## src/rtl/multi_freq_counter.sv

```systemverilog
// rtl/multi_freq_counter.sv - multi-channel gated edge counter with one-shot and continuous windows
module multi_freq_counter #(
  parameter int NUM_CH      = 4,
  parameter int CNT_WIDTH   = 32,
  parameter int GATE_WIDTH  = 26,
  parameter int SYNC_STAGES = 2
) (
  input  logic                        clk,
  input  logic                        reset_n,
  input  logic [NUM_CH-1:0]           sig_i,
  input  logic [GATE_WIDTH-1:0]       gate_period_i,
  input  logic                        mode_i,
  input  logic                        start_i,
  input  logic                        stop_i,
  output logic                        busy_o,
  output logic                        result_valid_o,
  output logic [NUM_CH*CNT_WIDTH-1:0] results_o,
  output logic [NUM_CH-1:0]           overflow_o
);

  localparam int SS = (SYNC_STAGES < 2) ? 2 : SYNC_STAGES;
  localparam logic [CNT_WIDTH-1:0]  CNT_MAX  = '1;
  localparam logic [CNT_WIDTH-1:0]  CNT_ONE  = {{(CNT_WIDTH-1){1'b0}}, 1'b1};
  localparam logic [GATE_WIDTH-1:0] GATE_ONE = {{(GATE_WIDTH-1){1'b0}}, 1'b1};

  typedef enum logic {IDLE, RUN} state_t;
  state_t state;

  logic [NUM_CH-1:0]     sync_q [SS];
  logic [NUM_CH-1:0]     prev_q;
  logic [NUM_CH-1:0]     edge_det;
  logic [GATE_WIDTH-1:0] gate_q;
  logic [GATE_WIDTH-1:0] timer_q;
  logic                  mode_q;
  logic [CNT_WIDTH-1:0]  cnt_q    [NUM_CH];
  logic [CNT_WIDTH-1:0]  cnt_next [NUM_CH];
  logic [NUM_CH-1:0]     ovf_q;
  logic [NUM_CH-1:0]     ovf_next;
  logic                  last_cycle;

  // Synchroniser chain and prev register run in every state so edges are never stale.
  always_ff @(posedge clk or negedge reset_n) begin
    if (!reset_n) begin
      for (int s = 0; s < SS; s++) sync_q[s] <= '0;
      prev_q <= '0;
    end else begin
      sync_q[0] <= sig_i;
      for (int s = 1; s < SS; s++) sync_q[s] <= sync_q[s-1];
      prev_q <= sync_q[SS-1];
    end
  end

  assign edge_det   = sync_q[SS-1] & ~prev_q;
  assign last_cycle = (state == RUN) && (timer_q == gate_q - GATE_ONE);

  always_comb begin
    for (int c = 0; c < NUM_CH; c++) begin
      cnt_next[c] = cnt_q[c];
      ovf_next[c] = ovf_q[c];
      if (edge_det[c]) begin
        if (cnt_q[c] == CNT_MAX) ovf_next[c] = 1'b1;
        else                     cnt_next[c] = cnt_q[c] + CNT_ONE;
      end
    end
  end

  always_ff @(posedge clk or negedge reset_n) begin
    if (!reset_n) begin
      state          <= IDLE;
      busy_o         <= 1'b0;
      result_valid_o <= 1'b0;
      results_o      <= '0;
      overflow_o     <= '0;
      gate_q         <= '0;
      mode_q         <= 1'b0;
      timer_q        <= '0;
      ovf_q          <= '0;
      for (int c = 0; c < NUM_CH; c++) cnt_q[c] <= '0;
    end else begin
      result_valid_o <= 1'b0;
      case (state)
        IDLE: begin
          if (start_i && !stop_i) begin
            state   <= RUN;
            busy_o  <= 1'b1;
            gate_q  <= (gate_period_i == '0) ? GATE_ONE : gate_period_i;
            mode_q  <= mode_i;
            timer_q <= '0;
            ovf_q   <= '0;
            for (int c = 0; c < NUM_CH; c++) cnt_q[c] <= '0;
          end
        end
        RUN: begin
          if (stop_i) begin
            state  <= IDLE;
            busy_o <= 1'b0;
          end else if (last_cycle) begin
            // The edge seen on the closing cycle still belongs to this window.
            for (int c = 0; c < NUM_CH; c++)
              results_o[c*CNT_WIDTH +: CNT_WIDTH] <= cnt_next[c];
            overflow_o     <= ovf_next;
            result_valid_o <= 1'b1;
            timer_q        <= '0;
            ovf_q          <= '0;
            for (int c = 0; c < NUM_CH; c++) cnt_q[c] <= '0;
            if (!mode_q) begin
              state  <= IDLE;
              busy_o <= 1'b0;
            end
          end else begin
            timer_q <= timer_q + GATE_ONE;
            ovf_q   <= ovf_next;
            for (int c = 0; c < NUM_CH; c++) cnt_q[c] <= cnt_next[c];
          end
        end
        default: begin
          state  <= IDLE;
          busy_o <= 1'b0;
        end
      endcase
    end
  end

endmodule
```

## config.mk

```make
export PLATFORM = asap7
export DESIGN_NAME = multi_freq_counter
export DESIGN_NICKNAME = d
export VERILOG_FILES = /design/src/rtl/multi_freq_counter.sv
export SDC_FILE = /design/constraint.sdc
export NUM_CORES = 1
export LEC_CHECK = 0
export BUFFER_PORTS_ARGS = -buffer_cell BUFx2_ASAP7_75t_R
export CORE_MARGIN = 1.5
export CORE_UTILIZATION = 55
export CORNER = TC
export DETAILED_ROUTE_END_ITERATION = 6
export GPL_ROUTABILITY_DRIVEN = 0
export PLACE_DENSITY = 0.82
export SLEW_MARGIN = 20
export SYNTH_ARGS = -nofsm -noshare
export SYNTH_HDL_FRONTEND = slang
export SYNTH_SLANG_ARGS = --single-unit
export TNS_END_PERCENT = 1
```

## constraint.sdc

```tcl
# times in ps, capacitances in fF
create_clock -name clk -period 830 [get_ports clk]
set_input_delay 41.5 -clock clk [delete_from_list [all_inputs] [get_ports clk]]
set_output_delay 41.5 -clock clk [all_outputs]
set_load 3 [all_outputs]
```

Word level (Yosys, flattened, before mapping)
Cells that the tools add are included.

storage, ports and cells
  logic and storage cells = 85
  flip-flop bits (word level) = 332
  input bits = 35
  output and inout port bits = 134

cells by class
  bitwise gates (word level) = 4
  $add $sub $neg = 6
  equal/unequal tests = 9
  reductions and logical operators = 8
  mux-type cells = 42

operator list
  cell                     number
  $mux W128                3
  $mux W32                 8
  $pmux W128 S2            1
  $add A32 B1 Y32 const B  4
  $eq A32 B32 Y1 const B   4
  $mux W26                 4
  $pmux W26 S2             1
  $add A26 B1 Y26 const B  1
  $eq A26 B26 Y1           1
  $logic_not A26 Y1        1
  $sub A26 B1 Y26 const B  1
  $mux W1                  19
  $mux W4                  3
  $pmux W4 S2              1
  $reduce_and A3 Y1        2
  $and A4 B4 Y4            1
  $ne A2 B2 Y1 const B     2
  $not A4 Y4               1
  $pmux W1 S2              2
  $reduce_and A2 Y1        2
  $ne A3 B2 Y1 const B     1
  $ne A3 B3 Y1 const B     1
  $logic_and A1 B1 Y1      2
  $not A1 Y1               2
  $logic_not A1 Y1         1

Logic depth before layout (Yosys ltp)
Gate-level depths: netlist (run 1).

  word-level depth = 6
  depth in mapped cells = 13
  mapped depth without buffers = 8

Worst setup path before layout (run 1)
Ideal clock, no wire load.

  path kind = register to register
  start = register gate_q[1]
  end = register results_o[117]
  cell stages (with the launch flop) = 11
  library setup time = 26.9 ps
  buffers on the path = 2
  data required time = 803.1 ps
  arrival = 444.5 ps
  period minus slack after synthesis = 471.4 ps
  setup slack = 358.6 ps
  path through = DFFASRHQNx1 AND4x2 AND4x1 AND5x1 XNOR2x2 OR5x1 OR4x1 BUFx3 BUFx2 OR3x1 OAI21x1

on the way
  word-level cells in the longest chain between the ends = 4

RTL lines
  element                             RTL line  text
  from (decl)                         32        logic [GATE_WIDTH-1:0] gate_q;
  from (signal assigned)              86        gate_q <= (gate_period_i == '0) ? GATE_ONE : gate_period_i;
  $sub A26 B1 Y26                     54        assign last_cycle = (state == RUN) && (timer_q == gate_q - GATE_ONE);
  $eq A26 B26 Y1                      54
  $logic_and A1 B1 Y1                 54
  $reduce_and A3 Y1 (no source line)  --
  to (signal, indexed assignment)     100       results_o[c*CNT_WIDTH +: CNT_WIDTH] <= cnt_next[c];
  to (decl)                           17        output logic [NUM_CH*CNT_WIDTH-1:0] results_o,

Every way passes these cells.
A chain may end at the register's enable or synchronous reset.

Worst setup path after layout (run 1)
  start = register gate_q[0]
  end = register results_o[106]

The elaborated chain is that of the path after synthesis.

==> results.txt, run 1 <==
The number of buffer cells added on primary ports came out at 168. The worst-case vdd ir drop came out at 0.00170 V. In the routed layout, each cell is associated on average with a via count of 7.64. Setup total negative slack on the finished layout was measured at 0 ps. The required time of the worst setup path came out at 897 ps. The pin count of the biggest net entering global routing came out at 191. The die boundary height came out at 25.6 um. The aggregate global-route resource usage is 10.6%. The number of H-tree levels is 1. The largest area contributor in the netlist is DFFASRHQNx1. Detailed placement ended at an HPWL of 4000 um. The number of antenna diodes in the final layout is 0. The share of the clock period used by the worst path after layout is 74.9%. The share of the Yosys chip area taken by registers is 44.7%. The post-CTS clock slew at the launch and capture registers of the worst setup and hold paths is 17 ps. Power spread over the standard cell area amounts to 3040 nW/um2.

Once the floorplan was initialized, standard cells occupied 55.7% of the core. The critical path capture point type is a flip-flop. The count of pins over their slew limit is 0. The total global routing overflow is 0. The fraction of layout cells with a size suffix above 1 is 27.6%. The filler cell count in the final layout is 2,400.

The minimum clock period came out at 622 ps. The Yosys warning count came out at 1. STA classifies the critical path startpoint as a flip-flop. The internal portion of total power came out at 0.638 mW. The leakage power of the design came out at 243 nW. The number of buffers inserted by hold repair at cts came out at 77. Setup repair after global routing left no endpoint under its margin. The first-pass GRT wire length came out at 9290 um.

The critical path is of the reg2reg type. The final-report hold violation count is 0. The initialized floorplan defines 83 standard-cell rows.

The combinational share of power came out at 23.0%. The maximum fanout along the worst path came out at 98. The headroom to the max-slew limit came out at 14.1%.

The post-synthesis instance area came out at 282 um2. The number of resized instances in the post-cts repair step is 0. Clock skew on the completed layout was measured at 11.3 ps. In this run, placement finished with an instance count of 2,522. The share of synthesized registers carrying an async set or reset came out at 100%. The switching share of power came out at 34.3%.

The max-capacitance violation count is 0. The final antenna-violating net count came out at 0. Timing analysis after detailed placement gives a worst setup slack of 246 ps. The area share of the largest cell type after synthesis came out at 44.7%. The detailed-route wire length came out at 5910 um. Among all flip-flop cells after synthesis, the most frequent one is DFFASRHQNx1.

Clock tree synthesis found a total of 332 sinks. The sequential cell area is 126 um2. The standard cell core area came out at 506 um2. Sequential cells account for 40.0% of the total power. After detailed routing, the average wire length per cell comes to 2.24 um. The number of global-route vias before repair is 18,200.

The worst path setup slack after routing came out at 208 ps. The finished layout holds 2,636 standard cells, fillers aside. The library cells used most frequently in the layout, excluding fill and tap cells, are DFFASRHQNx1, TIEHIx1, INVx1, BUFx2, NOR2x1. The count of nets after finishing is 2,492. By area the synthesized netlist is led by DFFASRHQNx1, XNOR2x2, AO221x1, NOR2x1, INVx1. The slew of the pin with the lowest slew margin came out at 275 ps.

The cell count after synthesis is 1,956. The total I/O pin count is 169. The number of optimization iterations in the first detailed-route pass is 4. The via total after detailed routing is 20,100. The overall die area came out at 657 um2. The deepest clock path buffer count came out at 3. The total of flip-flops plus latches after synthesis came out at 332.

Each instance of the synthesized netlist takes up on average 0.144 um2. The run finished with clean final reports. The area growth from synthesis to layout is 13.6%.

The area occupied by multi-input gates came out at 135 um2. The cell chosen for the clock root is BUFx8. TritonCTS built the clock tree. The number of failing setup endpoints in the final timing report came out at 0. The worst hold path belongs to the class in2reg. The final routed DRC violation total is 0. The power dissipated by switching net loads came out at 0.334 mW. Data on the critical path arrives at its endpoint at 688 ps. The detailed router's first-iteration violation count is 554.

The number of buffers inserted during clock tree synthesis came out at 20. The buffer count from post-CTS setup fixing came out at 0. The clock network is responsible for 37.1% of the overall power. Synthesis instantiated 43 different standard cells from the library.

Clock latency on the worst-skew pair, taken at its later pin, is 94 ps. The highest clock rate came out at 1.61 GHz. From left edge to right edge, the die measures 25.6 um.
==> registers in the layout, summed over array words and instances (netlist names) <==
name,flops
result_valid_o,1
results_o,128
ovf_q,4
prev_q,4
state,1
overflow_o,4
timer_q,26
gate_q,26
busy_o,1
sync_q,8
cnt_q,128
mode_q,1
==> kinds of logic (layout without fill, tap and decap cells) <==
logic type	after synthesis	after routing	synth area share (%)
compound gates	384	384	16.0
simple gates	724	724	24.0
flops	332	332	44.7
xor+xnor	137	137	7.81
other cells	1	332	0.0155
buf+inv	378	561	7.49
==> routing by layer <==
metal  GRT usage, %  vias to the layer above  routed length, um
M7                0                        -                  0
M6                0                        0                  1
M2             24.1                    11200               1990
M5             1.74                        2                163
M4             2.27                      165                649
M1                -                     7338                  -
M3             23.4                     1413               3100
==> worst paths after layout <==
kind | startpoint | end | slack [ps] | depth (start not counted)
worst min-delay path | gate_period_i[10] | gate_q[10]$_DFFE_PN0P_ | 4 | 4
worst max-delay path | gate_q[0]$_DFFE_PN0P_ | results_o[106]$_DFFE_PN0P_ | 208 | 11
worst min register to register | sync_q[5]$_DFF_PN0_ | sync_q[1]$_DFF_PN0_ | 46 | 1
worst max register to register | gate_q[0]$_DFFE_PN0P_ | results_o[106]$_DFFE_PN0P_ | 208 | 11
min in group asynchronous | reset_n | cnt_q[50]$_DFFE_PN0P_ | 15 | 4
max in group asynchronous | reset_n | cnt_q[41]$_DFFE_PN0P_ | 618 | 5
==> synthesized netlist by cell type, types with 15 or more instances <==
| library cell | n |
|---|---|
| NAND2x1 | 103 |
| AO221x1 | 83 |
| OAI22x1 | 25 |
| OR3x1 | 66 |
| AND2x2 | 118 |
| AOI21x1 | 39 |
| XNOR2x2 | 112 |
| OR4x1 | 44 |
| NOR2x1 | 137 |
| AND4x1 | 100 |
| OAI21x1 | 34 |
| OR2x2 | 28 |
| INVx1 | 271 |
| XOR2x2 | 23 |
| AND3x1 | 70 |
| DFFASRHQNx1 | 332 |
| OR5x1 | 24 |
| AO21x1 | 94 |
| OA21x2 | 78 |
| BUFx3 | 15 |
| BUFx2 | 71 |
==> critical path, stage by stage, from the launching register on <==
cell and delay [ps]:
DFFASRHQNx1 78, AND4x2 71, AND4x1 49, AND5x1 46
XNOR2x2 37, OR5x1 57, OR4x1 45, BUFx10 25
BUFx24 30, BUFx24 48, OR3x1 52, OAI21x1 9
==> through the flow <==
stage / hold WS [ps] / total power, mW / cell area (um2) / utilization (%)
finish: 4.42 / 0.972 / 320 / 63.3
floorplan: 20.3 / 0.580 / 296 / -
global route: 0.0211 / 1.00 / 320 / 63.3
detailed placement: 47.0 / 0.609 / 305 / 60.4
CTS: 0.347 / 0.973 / 319 / 63.1
global placement: 46.9 / 0.605 / 305 / 60.4
==> final cells by class <==
class	count	share of cell area, %
Tap cell	166	1.51
Multi-Input combinational cell	1245	42.1
Sequential cell	332	39.3
Tie cell	332	4.54
Inverter	271	3.70
Clock inverter	4	0.182
Timing Repair Buffer	255	6.25
Clock buffer	31	2.37
==> power by group through the flow <==
stage / clock, mW / combinational (mW) / sequential (mW)
after global placement: 0 / 0.210 / 0.395
after detailed placement: 0 / 0.213 / 0.396
final: 0.361 / 0.223 / 0.388
after CTS: 0.363 / 0.221 / 0.388
after floorplan: 0 / 0.199 / 0.381
after global routing: 0.377 / 0.233 / 0.390
Power figures use the tool's default switching activity.
==> inputs of run 2 (changes only) <==
clock period = 595 ps   (was 830 ps; I/O delays follow)
==> results.txt, run 2 (same netlist as run 1, synthesis figures left out) <==
The required time of the worst setup path is 660 ps (-237 ps). The fraction of layout cells with a size suffix above 1 is 28.8% (+1.2 points). The worst clock skew came out at 12.0 ps (+0.728 ps). The worst setup path is captured at a flip-flop. The beginning of the worst register-to-register path is gate_q[0]$_DFFE_PN0P_.

The final routed DRC violation total is 0 (unchanged). The worst-case vdd ir drop came out at 0.00220 V (+29%). The most numerous cell on the critical path is BUFx6f. The sum of routed wire segments on M2 is 1980 um (-0.45%). The count of nets after finishing is 2,533 (+1.6%). CTS placed an instance of BUFx8 at the clock tree root. The die span in x came out at 25.6 um (unchanged). The leakage power of the design was 246 nW (+1.5%). The number of failing setup endpoints in the final timing report came to 0 (unchanged). The detailed placement HPWL is 4090 um (+2.2%).

The buffer count from post-CTS setup fixing is 0 (unchanged). In the layout the commonest cells are DFFASRHQNx1, TIEHIx1, BUFx2, INVx1, NOR2x1. Setup repair after global routing left no endpoint under its margin. The number of H-tree levels came out at 1 (unchanged). The slew of the pin with the lowest slew margin came to 223 ps (-51.4 ps).

The combinational share of power is 24.5% (+1.5 points). The routed length per placed instance was 2.23 um (-0.43%). The antenna diode count came to 0 (unchanged). The capture instance of the worst register-to-register path is results_o[81]$_DFFE_PN0P_. The run finished with clean final reports.

The number of cells traversed by the worst register-to-register path came out at 10 (-1). The startpoint identified for the worst hold timing path is stop_i. The number of buffers inserted during clock tree synthesis came to 19 (-5.0%). The clock network fraction of design power is 36.1% (-1.0 points). The number of optimization iterations in the first detailed-route pass came out at 6 (+2). The clock insertion delay at the later pin of the skew report came out at 94 ps (about the same). The internal portion of total power came to 0.903 mW (+41%). The post-CTS clock slew at the launch and capture registers of the worst setup and hold paths was 17 ps (about the same). The share of total power in sequential cells came out at 39.4% (-0.6 points).

The first-pass GRT wire length is 9320 um (+0.33%). The starting density of the core came out at 55.7% (unchanged). The power per standard cell area is 4240 nW/um2 (+40%). The total power after layout was 1.37 mW (+41%). For hold timing, the worst endpoint is result_valid_o$_DFF_PN0_. The highest clock rate came out at 1.78 GHz (+11%). The aggregate global-route resource usage came out at 10.7% (+0.067 points). The total global routing overflow came out at 0 (unchanged). The setup slack on the worst flop-to-flop path is 33 ps (-176 ps). The via total after detailed routing is 20,200 (+0.48%). The final antenna-violating net count came out at 0 (unchanged).

The deepest clock path buffer count came out at 3 (unchanged). The pin count of the biggest net entering global routing is 177 (-7.3%). The number of buffer cells added on primary ports is 168 (unchanged).

The maximum fanout along the worst path came to 34 (-65%). The overall die area came to 657 um2 (unchanged). Walking the worst path, the cells encountered are AND4x2 > AND4x1 > AND5x1 > XNOR2x2 > OR5x1 > OR4x1 > BUFx6f > BUFx6f > OR3x1 > OAI21x1. TritonCTS built the clock tree. The detailed-route wire length came out at 5970 um (+1.1%). The largest stage delay on the critical path came to 77 ps (about the same). The headroom to the max-slew limit is 30.2% (+16 points). The max-capacitance violation count is 0 (unchanged). The min-delay analysis places its worst path in the category in2reg. The type of the setup path with the least slack is reg2reg. The cell count of the worst hold path is 4 (unchanged).

The detailed router's first-iteration violation count is 627 (+13%). The standard-cell row count came out at 83 (unchanged). The switching share of power is 34.1% (-0.24 points). The power dissipated by switching net loads is 0.467 mW (+40%). The area growth from synthesis to layout is 14.7%. The sink count of the clock tree came out at 332 (unchanged). The number of global-route vias before repair is 18,500 (+1.9%).

In the final layout, the registers with the most flip-flops are cnt_q (128), results_o (128). The count of pins over their slew limit is 0 (unchanged). The cell with the biggest individual delay on the critical path is DFFASRHQNx1. The final-report hold violation count is 0 (unchanged).

The standard cell core area came out at 506 um2 (unchanged). The total M4 wirelength after detailed routing is 663 um (+2.2%). The worst endpoint data arrival time is 627 ps (-61 ps). The worst setup path is launched from a flip-flop. The M3 wirelength from detailed routing is 3170 um (+2.1%).

The share of the clock period used by the worst path after layout was 94.5% (+20 points). The total I/O pin count came out at 169 (unchanged). The die boundary height came out at 25.6 um (unchanged). The number of vias per cell is 7.56 (-1.0%). The setup TNS came out at 0 ps (unchanged).

The minimum clock period came out at 562 ps (-59.3 ps).
run 2: cell count changes in the layout (fill, tap and decap cells not counted):
cell / change
INVx3: -2
BUFx2: +23
INVx4: -1
BUFx6f: +6
BUFx3: +11
BUFx8: +3
CKINVDCx10: -1
INVx5: +1
INVx6: +1
BUFx16f: -2
INVx8: +1
run 2: what timing repair did:
| item | in CTS | in global routing |
|---|---|---|
| hold buffers | 101 | 2 |
| gates resized for setup | 0 | 0 |
| hold endpoints to repair | 88 | 13 |
| endpoints found under the setup margin | 0 | 0 |
run 2: worst max-delay path, delay by kind of cell, from the launching register on:
kind                   cells  cell delay, ps
XOR/XNOR                   1              37
buffers and inverters      2              79
AND/OR/NAND/NOR            6             316
AO/OA/AOI/OAI              1               9
flip-flops                 1              77
run 2: layout make-up:
cell class | instances | area [um2]
clock buffer | 30 | 7.46
clock inverter | 3 | 0.365
fill | 2503 | 183
inverter | 271 | 11.9
multi-input combinational | 1245 | 135
sequential | 332 | 126
tap | 166 | 4.84
tie | 332 | 14.5
timing repair buffer | 297 | 23.5
run 2: power by group through the flow:
stage          Sequential [mW]  Clock, mW  Combinational, mW
2_1_floorplan            0.531          0              0.278
3_3_place_gp             0.549          0              0.300
3_5_place_dp             0.550          0              0.304
4_1_cts                  0.540      0.498              0.330
5_1_grt                  0.542      0.516              0.350
6_report                 0.540      0.495              0.335
run 2: how the worst max path moves through the flow:
stage / from / end / slack (ps) / cells past startpoint
6_report: gate_q[0]$_DFFE_PN0P_ / results_o[81]$_DFFE_PN0P_ / 33 / 10
4_1_cts: gate_q[0]$_DFFE_PN0P_ / results_o[81]$_DFFE_PN0P_ / 42 / 10
2_1_floorplan: gate_q[1]$_DFFE_PN0P_ / results_o[117]$_DFFE_PN0P_ / 124 / 10
3_3_place_gp: gate_q[0]$_DFFE_PN0P_ / results_o[81]$_DFFE_PN0P_ / 53 / 10
5_1_grt: gate_q[0]$_DFFE_PN0P_ / results_o[81]$_DFFE_PN0P_ / 22 / 10
3_5_place_dp: gate_q[0]$_DFFE_PN0P_ / results_o[81]$_DFFE_PN0P_ / 46 / 10
run 2: metal layers:
metal  vias up  global-route usage, %  part of all wire [%]
M5           0                   1.76                   2.7
M7           -                      0                     0
M1        7421                      -                     -
M6           0                      0                     0
M4         156                   2.04                    11
M2       11200                   24.1                    33
M3        1436                   23.8                    53
run 2: metrics by stage:
step	instances	utilization [%]	hold slack (ps)	worst slack, ps	cell area [um2]
after floorplan	2287	-	8.59	124	296
after global placement	2538	60.7	35.2	52.9	307
after detailed placement	2538	60.7	35.4	46.0	307
after CTS	2672	63.7	2.03	41.6	322
after global routing	2676	63.9	2.13	21.8	323
final	2676	63.9	5.60	32.7	323
==> inputs of run 3 (changes only) <==
clock period = 700 ps   (was 595 ps; I/O delays follow)
==> results.txt, run 3 (same netlist as run 1, synthesis figures left out) <==
The flow ran to the end, and the final reports show no timing, DRC or antenna violations. The starting density of the core came out at 55.7% (unchanged). The setup slack at placement is 122 ps (+76.5 ps). The standard-cell row count came out at 83 (unchanged). Setup repair after global routing left no endpoint under its margin.

The power per standard cell area is 3610 nW/um2 (-15%). The final antenna-violating net count is 0 (unchanged). The root buffer cell chosen for the clock tree is BUFx8. The sum of buffers and inverters on the critical path is 1 (-1). The largest registers in the layout are cnt_q (128), results_o (128).

The number of failing setup endpoints in the final timing report is 0 (unchanged). The count of pins over their slew limit came out at 0 (unchanged). The cell total after placement came out at 2,527 (-0.43%). The critical path goes through AND4x2 > AND4x1 > AND5x1 > XNOR2x2 > OR5x1 > OR3x2 > BUFx6f > OA211x2 > AO21x1. The critical path capture point type is a flip-flop. The worst clock skew came out at 11.0 ps (-1.08 ps). The aggregate global-route resource usage was 10.8% (+0.16 points). The M3 track utilization from global routing came out at 24.4% (+0.53 points). The number of H-tree levels came out at 1 (unchanged). The detailed-route wire length came out at 6050 um (+1.3%). The worst slack on hold paths was 5.07 ps (-0.520 ps). The share of the clock period used by the worst path after layout is 87.7% (-6.8 points). The post-place instance area came out at 306 um2 (-0.35%). The count of nets after finishing is 2,519 (-0.55%). The type of the worst min-delay path is in2reg. The highest clock rate came out at 1.63 GHz (-8.4%). The minimum clock period is 614 ps (+51.4 ps). The worst-case vdd ir drop came out at 0.00215 V (-2.4%). The number of buffer cells added on primary ports came out at 168 (unchanged). The maximum fanout along the worst path is 78 (+130%). The first-pass GRT wire length is 9490 um (+1.9%). The setup TNS was 0 ps (unchanged). The routed length per placed instance is 2.27 um (+1.8%).

The number of standard cells in the layout, taps in and fillers out came out at 2,661 (-0.56%). The pin count of the biggest net entering global routing came out at 155 (-12%). The detailed router's first-iteration violation count is 568 (-9.4%). The sink count of the clock tree was 332 (unchanged). In this run the most used layer during global routing was M3.

The final cell utilization of the core came out at 63.6% (-0.28 points). The total global routing overflow is 0 (unchanged). The number of buffers inserted during clock tree synthesis came out at 20 (+1). The number of optimization iterations in the first detailed-route pass was 4 (-2).

The fraction of layout cells with a size suffix above 1 is 28.3% (-0.43 points). The final instance area was 322 um2 (-0.44%). The number of global-route vias before repair is 18,700 (+1.1%). The M3 wirelength from detailed routing is 3240 um (+2.1%). The via total after detailed routing came out at 20,400 (+0.84%). The cell with the biggest individual delay on the critical path is DFFASRHQNx1. The clock insertion delay at the later pin of the skew report came out at 93 ps (about the same).

The area occupied by multi-input gates came out at 135 um2 (unchanged). By startpoint and endpoint, the worst setup path is classified as reg2reg. The antenna diode count came out at 0 (unchanged). The M4 track utilization from global routing was 2.41% (+0.37 points).

The largest stage delay on the critical path is 77 ps (about the same). The die boundary height came out at 25.6 um (unchanged). In the layout the commonest cells are DFFASRHQNx1, TIEHIx1, INVx1, BUFx2, NOR2x1. The headroom to the max-slew limit is 21.0% (-9.2 points). The worst path setup slack after routing came to 86.3 ps (+53.6 ps). The sum of routed wire segments on M2 came out at 2020 um (+2.0%).

The deepest clock path buffer count is 3 (unchanged). The standard cell core area is 506 um2 (unchanged). The max-capacitance violation count is 0 (unchanged). The worst setup path is launched from a flip-flop.

The post-CTS clock slew at the launch and capture registers of the worst setup and hold paths is 15 ps (-2 ps). The total I/O pin count came out at 169 (unchanged). The total M4 wirelength after detailed routing came out at 648 um (-2.3%). The filler cell count in the final layout is 2,430 (-2.9%).

The total power after layout is 1.16 mW (-15%). The detailed placement HPWL was 4070 um (-0.39%). The worst endpoint data arrival time is 698 ps (+70 ps).

The number of vias per cell came out at 7.67 (+1.4%). The required time of the worst setup path is 784 ps (+124 ps). The M2 track utilization from global routing is 24.0% (-0.10 points).

The sequential cell area came to 126 um2 (unchanged). The area growth from synthesis to layout is 14.2%. The leakage power of the design is 244 nW (-0.99%). In this design, the largest share of critical-path delay is due to simple AND/OR/NAND/NOR gates. The slew of the pin with the lowest slew margin came to 253 ps (+29.5 ps). The TritonCTS clock tree is done. The final-report hold violation count came out at 0 (unchanged).

The overall die area came out at 657 um2 (unchanged). The final routed DRC violation total came to 0 (unchanged). The die span in x came out at 25.6 um (unchanged).
run 3: changes by cell type in the layout (fill, tap and decap cells not counted):
cell | previous run | this run
BUFx10 | 5 | 3
BUFx16f | 16 | 18
BUFx2 | 272 | 266
BUFx3 | 14 | 4
BUFx8 | 10 | 7
INVx3 | 0 | 6
INVx6 | 1 | 0
INVx8 | 1 | 0
run 3: layer usage:
layer	part of all wire, %	vias up
M3	53	1473
M4	11	147
M7	0	-
M2	33	11400
M1	-	7390
M5	2.4	0
M6	0	0
run 3: where the power goes:
part	switching, mW	leakage, nW	internal [mW]
Sequential	0.0485	52.9	0.412
Clock	0.201	11.7	0.218
Combinational	0.152	179	0.129
run 3: repair_timing:
item	4_1_cts	5_1_grt
setup buffers	0	0
setup endpoints to repair	0	0
hold endpoints to repair	96	9
hold buffers	98	1
run 3: final cells by class:
class / count / area share (%)
flip-flops and latches: 332 / 39.1
clock buffers: 26 / 2.22
repair buffers: 282 / 6.92
inverters: 271 / 3.68
clock inverters: 7 / 0.168
well taps: 166 / 1.50
tie cells: 332 / 4.51
multi-input cells: 1245 / 41.9
run 3: worst paths after layout:
check | start | end | slack (ps) | cells after the start
min in group asynchronous | reset_n | results_o[71]$_DFFE_PN0P_ | 9 | 5
hold / removal | start_i | timer_q[2]$_DFFE_PN0P_ | 5 | 4
hold reg to reg | sync_q[6]$_DFF_PN0_ | sync_q[2]$_DFF_PN0_ | 43 | 1
setup / recovery | gate_q[0]$_DFFE_PN0P_ | cnt_q[108]$_DFFE_PN0P_ | 86 | 9
setup reg to reg | gate_q[0]$_DFFE_PN0P_ | cnt_q[108]$_DFFE_PN0P_ | 86 | 9
max in group asynchronous | reset_n | results_o[35]$_DFFE_PN0P_ | 531 | 7
run 3: worst register-to-register path: stages (launching register included):
cell and delay, ps:
DFFASRHQNx1 77, AND4x2 70, AND4x1 51, AND5x1 46
XNOR2x2 37, OR5x1 57, OR3x2 76, BUFx6f 65
OA211x2 103, AO21x1 23
